[src/rtl/if_id_flush_reg.sv]
// IF/ID pipeline register with flush handling.
// Holds the fetched PC/instruction for decode. On a flush the contents become
// a NOP bubble, and the next KILL_CYCLES fetch returns are dropped because
// they were already in flight on the wrong path. Every valid instruction
// dropped this way bumps a saturating squash counter.
//
// Control priority on each edge: reset > flush > stall > KILL > IDLE load.
// Decode accepts pc_out/instr_out whenever valid_out=1 and stall=0. stall
// freezes the register, and fetch is held by the same stall. For that reason
// instr_valid_in is ignored while stall=1.
//
// KILL_CYCLES must lie in 0..7 because kill_cnt is 3 bits wide.
module if_id_flush_reg #(
  parameter int unsigned     XLEN        = 32,
  parameter logic [XLEN-1:0] NOP_INSTR   = 32'h00000013,
  parameter int unsigned     KILL_CYCLES = 1,
  parameter int unsigned     CNT_W       = 16
) (
  input  logic             clk,
  input  logic             reset,
  input  logic             flush,
  input  logic             stall,
  input  logic [XLEN-1:0]  pc_in,
  input  logic [XLEN-1:0]  instr_in,
  input  logic             instr_valid_in,
  output logic [XLEN-1:0]  pc_out,
  output logic [XLEN-1:0]  instr_out,
  output logic             valid_out,
  output logic             kill_active,
  output logic [CNT_W-1:0] squash_count
);

  typedef enum logic {
    IDLE = 1'b0,
    KILL = 1'b1
  } state_t;

  localparam logic [2:0]       KILL_INIT = 3'(KILL_CYCLES);
  localparam logic [CNT_W-1:0] CNT_MAX   = '1;

  state_t           state_q, state_d;
  logic [2:0]       kill_cnt_q, kill_cnt_d;
  logic [XLEN-1:0]  pc_q, pc_d;
  logic [XLEN-1:0]  instr_q, instr_d;
  logic             valid_q, valid_d;
  logic [CNT_W-1:0] squash_q, squash_d;
  logic [1:0]       sq_inc;
  logic [CNT_W:0]   sq_sum;

  // Next-state selection for the register contents and the kill FSM.
  always_comb begin
    state_d    = state_q;
    kill_cnt_d = kill_cnt_q;
    pc_d       = pc_q;
    instr_d    = instr_q;
    valid_d    = valid_q;
    sq_inc     = 2'd0;

    if (flush) begin
      // Both the current occupant and the instruction arriving now are on
      // the wrong path, so either can be discarded by this flush.
      pc_d    = pc_in;
      instr_d = NOP_INSTR;
      valid_d = 1'b0;
      sq_inc  = {1'b0, valid_q} + {1'b0, instr_valid_in};
      if (KILL_CYCLES > 0) begin
        state_d    = KILL;
        kill_cnt_d = KILL_INIT;
      end else begin
        state_d    = IDLE;
        kill_cnt_d = 3'd0;
      end
    end else if (stall) begin
      // Hold everything. Fetch is frozen too, so its valid bit means nothing.
    end else if (state_q == KILL) begin
      // Still draining returns from before the flush. Each unstalled cycle
      // consumes one kill slot whether or not a return shows up.
      pc_d       = pc_in;
      instr_d    = NOP_INSTR;
      valid_d    = 1'b0;
      sq_inc     = {1'b0, instr_valid_in};
      kill_cnt_d = kill_cnt_q - 3'd1;
      if (kill_cnt_q <= 3'd1) begin
        state_d    = IDLE;
        kill_cnt_d = 3'd0;
      end
    end else begin
      pc_d    = pc_in;
      valid_d = instr_valid_in;
      instr_d = instr_valid_in ? instr_in : NOP_INSTR;
    end
  end

  // Saturating add. The carry out of the widened sum means we passed all-ones.
  always_comb begin
    sq_sum   = {1'b0, squash_q} + (CNT_W + 1)'(sq_inc);
    squash_d = sq_sum[CNT_W] ? CNT_MAX : sq_sum[CNT_W-1:0];
  end

  // State and output registers; reset takes effect immediately, even mid-KILL.
  always_ff @(posedge clk or posedge reset) begin
    if (reset) begin
      state_q    <= IDLE;
      kill_cnt_q <= 3'd0;
      pc_q       <= '0;
      instr_q    <= NOP_INSTR;
      valid_q    <= 1'b0;
      squash_q   <= '0;
    end else begin
      state_q    <= state_d;
      kill_cnt_q <= kill_cnt_d;
      pc_q       <= pc_d;
      instr_q    <= instr_d;
      valid_q    <= valid_d;
      squash_q   <= squash_d;
    end
  end

  assign pc_out       = pc_q;
  assign instr_out    = instr_q;
  assign valid_out    = valid_q;
  assign kill_active  = (state_q == KILL);
  assign squash_count = squash_q;

endmodule

[config.mk]
export PLATFORM = asap7
export DESIGN_NAME = if_id_flush_reg
export DESIGN_NICKNAME = d
export VERILOG_FILES = /design/src/rtl/if_id_flush_reg.sv
export SDC_FILE = /design/constraint.sdc
export NUM_CORES = 1
export LEC_CHECK = 0
export BUFFER_PORTS_ARGS = -buffer_cell BUFx3_ASAP7_75t_R
export CORE_MARGIN = 1.2
export CORE_UTILIZATION = 56
export CORNER = WC
export DETAILED_ROUTE_END_ITERATION = 8
export GPL_ROUTABILITY_DRIVEN = 1
export GPL_TIMING_DRIVEN = 0
export PLACE_DENSITY_LB_ADDON = 0.1
export SLEW_MARGIN = 5
export SYNTH_ARGS = -nofsm -noshare
export SYNTH_HDL_FRONTEND = slang
export SYNTH_SLANG_ARGS = --single-unit
export TNS_END_PERCENT = 20
[constraint.sdc]
# times in ps, capacitances in fF
create_clock -name clk -period 1140 [get_ports clk]
set_input_delay 57 -clock clk [delete_from_list [all_inputs] [get_ports clk]]
set_output_delay 57 -clock clk [all_outputs]
set_load 10 [all_outputs]
==> results of run 1 <==
flip-flops by register name, indices dropped and copies added, names as in the netlist:
| register | count |
|---|---|
| instr_out | 32 |
| kill_active | 1 |
| kill_cnt_q | 3 |
| pc_out | 32 |
| squash_count | 16 |
| valid_out | 1 |
final cells by class:
cell class / instances / share of cell area
Multi-Input combinational cell: 178 / 0.210
Timing Repair Buffer: 255 / 0.243
Tap cell: 74 / 0.0246
Clock buffer: 15 / 0.0196
Clock inverter: 1 / 0.000832
Sequential cell: 85 / 0.368
Tie cell: 85 / 0.0424
Inverter: 91 / 0.0462
Buffer: 53 / 0.0459
per-layer routing:
layer	track usage	share of wire	up-vias
M6	0	0	0
M4	0.0494	0.12	92
M5	0.0506	0.056	0
M7	0	0	-
M3	0.256	0.52	499
M2	0.243	0.29	2779
M1	-	-	1937
critical path: stages (launching register included):
cell	delay (ps)
DFFASRHQNx1	125
OR3x1	69
OR3x1	54
NOR2x1	29
AND4x2	72
BUFx6f	39
AO21x2	27
worst paths after layout:
check | from | end | slack (ps)
max | squash_count[3]$_DFF_PP0_ | squash_count[11]$_DFF_PP0_ | 698
min | flush | kill_active$_DFFE_PP0P_ | 8
max reg2reg | squash_count[3]$_DFF_PP0_ | squash_count[11]$_DFF_PP0_ | 698
min reg2reg | instr_out[4]$_DFFE_PP1P_ | instr_out[4]$_DFFE_PP1P_ | 83
max in group asynchronous | reset | instr_out[1]$_DFFE_PP1P_ | 979
min in group asynchronous | reset | pc_out[23]$_DFFE_PP0P_ | 32
cells in the final DEF (no fill, tap or decap), types with 2 or more instances in the layout:
cell type / netlist / routed
AO31x2: 5 / 5
NAND2x1: 4 / 4
AO32x1: 29 / 29
BUFx16f: 0 / 2
AND5x1: 2 / 2
OA21x2: 2 / 2
OR3x1: 9 / 9
AND2x2: 2 / 2
AND3x1: 35 / 35
OR2x2: 4 / 4
TIEHIx1: 1 / 85
NOR2x1: 6 / 6
INVx2: 2 / 2
AO21x2: 10 / 10
BUFx3: 1 / 151
OAI21x1: 4 / 4
DFFASRHQNx1: 85 / 85
NAND3x1: 2 / 2
XNOR2x2: 3 / 3
INVx1: 89 / 88
BUFx6f: 2 / 2
AOI22x1: 3 / 3
BUFx10: 0 / 4
AOI21x1: 3 / 3
OR4x1: 6 / 6
BUFx2: 50 / 163
AO21x1: 44 / 44
kinds of logic (layout without fill, tap and decap cells):
family          count (synthesis)  in the layout  share of synthesized area
simple gates                   73             73                      0.115
compound gates                101            101                      0.188
other cells                     1             85                   0.000745
fa+ha+maj                       1              1                    0.00223
xor+xnor                        3              3                    0.00819
flops                          85             85                      0.549
buf+inv                       144            415                      0.137
per-stage QoR:
stage | total power [µW] | cell area [µm²] | setup WS (ps) | std cells
2_1_floorplan | 111 | 62.4 | 559 | 492
3_3_place_gp | 127 | 77.7 | 404 | 716
3_5_place_dp | 128 | 78.4 | 711 | 718
4_1_cts | 175 | 87.1 | 696 | 829
5_1_grt | 181 | 87.7 | 678 | 837
6_report | 176 | 87.7 | 698 | 837
timing repair:
| action | CTS | global route |
|---|---|---|
| hold endpoints to repair | 78 | 19 |
| hold buffers | 95 | 8 |
| endpoints found under the setup margin | 0 | 0 |
power breakdown:
part           leakage [µW]  internal [µW]  switching, µW
Sequential            0.189           56.3           4.41
Combinational         0.767           27.1           43.6
Clock                0.0308           21.0           23.0
==> impl_metrics.tcl, run 1 <==
set metrics [dict create \
    drt-m2-wl_um 482 \
    overflow 0 \
    regArea_um2 32.2 \
    io_pins 151 \
    drtPass1Iterations 4 \
    worst-setup-path-type "reg2reg" \
    crit_fanout 10 \
    rows 37 \
    root_buffer "BUFx2" \
    syn_to_final_growth_pct 49.3 \
    max_freq_mhz 2260 \
    maxSlewViolCount 0 \
    die_y_um 12.6 \
    drc 0 \
    initial_utilization 0.579 \
    grt_pass1_wl_um 2540 \
    worst_pin_slew_ps 126 \
    p_leak_uw 0.987 \
    crit_path_end_kind "flip-flop" \
    fill_cells 417 \
    powerDensity_mw_per_mm2 2010 \
    hpwl_um 1060 \
    worstSkewPairLatency_ps 101 \
    initialDrtViolationCount 162 \
    yosys-top-cells-area "DFFASRHQNx1 (55%), INVx1 (6.6%), AO21x1 (6.6%)" \
    gp_congestion 0.566 \
    required_ps 1215 \
    cts_tree "built" \
    peakVddDrop_uv 1780 \
    min_period_ps 442 \
    syn_avg_cell_area_um2 0.144 \
    dr_wl_m4_um 204 \
    whs_ps 8.17 \
    clk_pin_slew_ps 58 \
    period_share 0.387 \
    tns_ps 0 \
    portBuffers 150 \
    min_path_cells 3 \
    synth_cell_types 30 \
    rsz0062_at_grt "no" \
    ys.flop_type "DFFASRHQNx1" \
    synth_cells 408 \
    grt_max_degree 39 \
    synth_area_leader_cell "DFFASRHQNx1" \
    ant_nets 0 \
    coreArea_um2 101 \
    worstPathArrival_ps 516 \
    diodes 0 \
    startpoint_type "flip-flop" \
    finalSetupViolations 0 \
    cts_sinks 85 \
    yosysTopAreaCellShare 0.549 \
    wl_m3_um 858 \
    dieWidth_um 12.6 \
    fin_worst_skew_ps 9.06 \
    final_nets 827 \
    synthArstFlopShare 1.00 \
    grt_pass1_vias 5076 \
    syn_area_um2 58.7 \
    cap_violations 0 \
    avgRoutedWirePerCell_um 1.96 \
    multi_input_area_um2 18.4 \
    ys_ff_latch 85 \
    min_path_type "in2reg" \
    postCtsResizedCells 0 \
    vias 5307 \
    cts_buffer_depth 2 \
    cts_post_setup_buffers_inserted 0 \
    synth_most_common_cell "INVx1" \
    seq_area_frac_synth 0.549 \
    track_usage 0.122 \
    die_area_um2 160 \
    relSlewSlack 0.608 \
    ys_warn_count 1 \
    viasPerCell 6.34 \
    hold_violations 0 \
    wl_um 1640 \
    fin_util 0.864 \
    htree_levels 3 \
    layout-drive-gt1-share 0.465 \
    outcome "complete, no violations" \
    cts_buffers 9 \
    synth_common_cells "INVx1 (89), DFFASRHQNx1 (85), BUFx2 (50)" \
    ff2ff_path_depth 6 \
]
Power figures use the tool's default switching activity.
==> run 2, diff against run 1 <==
CORE_UTILIZATION = 47   (was 56)
clock period = 390 ps   (was 1140 ps; I/O delays follow)
==> run 2 against run 1 <==
The run now ends with negative setup slack unresolved. Worst hold slack worse by 1.8 ps. Clock skew down 3.7 ps. Final cell count up 9.8%. Combinational power rose to 3.2 times the previous value. Critical path depth up 1. Critical endpoint is now squash_count[1]$_DFF_PP0_. First-iteration DRC count down 36%. Non-clock buffer count up 79. Routed wire length up 2.6%. Register-to-register slack worse by 700 ps. Clock-buffer cell count down 4. Clock power up 140%.
==> impl_metrics.tcl, run 2 (synthesis gave the netlist of run 1 again) <==
set metrics [dict create \
    clk_pin_slew_ps 36 \
    grt_pass1_vias 5317 \
    globalRoutem4Util 0.0413 \
    coreArea_um2 120 \
    required_ps 455 \
    dieWidth_um 13.6 \
    peakVddDrop_uv 6030 \
    root_buffer "BUFx4" \
    die_area_um2 184 \
    p_leak_uw 1.07 \
    critical-path-top-delay-family "simple AND/OR/NAND/NOR gates" \
    outcome "finished with violations" \
    cap_violations 0 \
    rows 40 \
    m2_usage 0.219 \
    finalPower_uw 511 \
    hold_violations 0 \
    clkPwrFrac 0.208 \
    syn_to_final_growth_pct 58.9 \
    p_seq_frac 0.346 \
    vias 5607 \
    final_nets 906 \
    powerDensity_mw_per_mm2 5480 \
    slowest_stage "DFFASRHQNx1" \
    swShare 0.409 \
    whs_endpoint "instr_out[4]$_DFFE_PP1P_" \
    min_from "instr_in[4]" \
    layout_common_cells "BUFx2 (231), BUFx3 (152), INVx1 (87), DFFASRHQNx1 (85), TIEHIx1 (85)" \
    min_path_type "in2reg" \
    period_share 1.01 \
    final_common_cell "BUFx2" \
    initialDrtViolationCount 103 \
    tns_ps -10.1 \
    gp_congestion 0.536 \
    min_path_cells 5 \
    fill_cells 575 \
    worst-setup-path-type "reg2reg" \
    reg2reg_to "squash_count[1]$_DFF_PP0_" \
    maxSlewViolCount 0 \
    hpwl_um 1070 \
    io_pins 151 \
    ff2ff_path_depth 7 \
    drtPass1Iterations 5 \
    max_freq_mhz 2550 \
    startpoint_type "flip-flop" \
    finalSetupViolations 8 \
    min_period_ps 392 \
    drc 0 \
    path_cells "NOR2x1 -> AND3x1 -> AO21x1 -> BUFx6f -> AND4x2 -> BUFx3 -> OR2x2" \
    worstPathArrival_ps 457 \
    grt_util_m3 0.217 \
    diodes 0 \
    viasPerCell 6.10 \
    internal_power_uw 301 \
    setup_ws_ps -2.36 \
    pre_cts_slack_ps -38.8 \
    relSlewSlack 0.609 \
    cts_buffers 9 \
    grt_busiest_layer "M2" \
    layout-drive-gt1-share 0.516 \
    crit_path_end_kind "flip-flop" \
    rsz0062_at_grt "yes" \
    power_switching_uw 209 \
    cts_tree "built" \
    crit_buf_inv 2 \
    htree_levels 3 \
    violations "negative setup slack" \
    worst_pin_slew_ps 125 \
    cts_sinks 85 \
    cp_slowest_stage_delay_ps 105 \
    r2r_slack_ps -2 \
    p_comb_frac 0.446 \
    whs_ps 6.34 \
    portBuffers 150 \
    grt_pass1_wl_um 2510 \
    worstSkewPairLatency_ps 93 \
    cts_buffer_depth 2 \
    wl_um 1680 \
    initial_utilization 0.489 \
    grt_max_degree 39 \
    reg2reg_from "kill_active$_DFFE_PP0P_" \
    fin_worst_skew_ps 5.37 \
    die_y_um 13.6 \
    crit_fanout 4 \
    overflow 0 \
    ant_nets 0 \
    avgRoutedWirePerCell_um 1.83 \
    track_usage 0.107 \
]
run 2: timing repair:
action / 4_1_cts / 5_1_grt
setup endpoints to repair: 16 / 14
setup buffers: 14 / 2
pin swaps: 5 / 2
gates resized for setup: 4 / 0
endpoints found under the hold margin: 151 / 23
gates cloned: 1 / 0
hold buffers: 142 / 23
run 2: area by class of cell:
cell class	count	area (µm²)	area share
tap	80	2.33	0.0250
timing repair buffer	334	27.1	0.291
tie	85	3.72	0.0398
multi-input combinational	178	18.5	0.198
sequential	85	32.2	0.345
clock inverter	2	0.146	0.00156
buffer	53	4.02	0.0431
inverter	91	4.10	0.0439
clock buffer	11	1.17	0.0125
run 2: routing by layer:
layer	wire length, µm	part of all wire
M7	0	0
M6	0	0
M2	541	0.32
M5	116	0.069
M4	192	0.11
M3	830	0.49
run 2: worst max-delay path by stage:
stage | start | to | slack [ps] | cells after the start
floorplan | squash_count[0]$_DFF_PP0_ | squash_count[8]$_DFF_PP0_ | -29 | 7
global placement | squash_count[3]$_DFF_PP0_ | squash_count[11]$_DFF_PP0_ | -39 | 6
detailed placement | squash_count[3]$_DFF_PP0_ | squash_count[11]$_DFF_PP0_ | -39 | 6
CTS | squash_count[5]$_DFF_PP0_ | squash_count[11]$_DFF_PP0_ | -1 | 6
global route | squash_count[5]$_DFF_PP0_ | squash_count[11]$_DFF_PP0_ | -15 | 6
finish | kill_active$_DFFE_PP0P_ | squash_count[1]$_DFF_PP0_ | -2 | 7
run 2: per-stage QoR:
stage / instances / cell area (µm²) / util
detailed placement: 724 / 78.6 / 0.654
CTS: 894 / 91.5 / 0.761
finish: 919 / 93.3 / 0.777
floorplan: 492 / 62.4 / -
global route: 919 / 93.3 / 0.777
global placement: 722 / 77.9 / 0.648
run 2: power by group through the flow:
stage / registers, µW / clock network (µW) / logic [µW]
after floorplan: 181 / 0 / 142
after global placement: 182 / 0 / 189
after detailed placement: 183 / 0 / 192
after CTS: 177 / 108 / 222
after global routing: 178 / 114 / 236
final: 177 / 106 / 228
run 2: worst min-delay path, stage by stage:
cell	delay (ps)
BUFx2	23
BUFx3	24
BUFx2	26
INVx1	14
AOI22x1	16
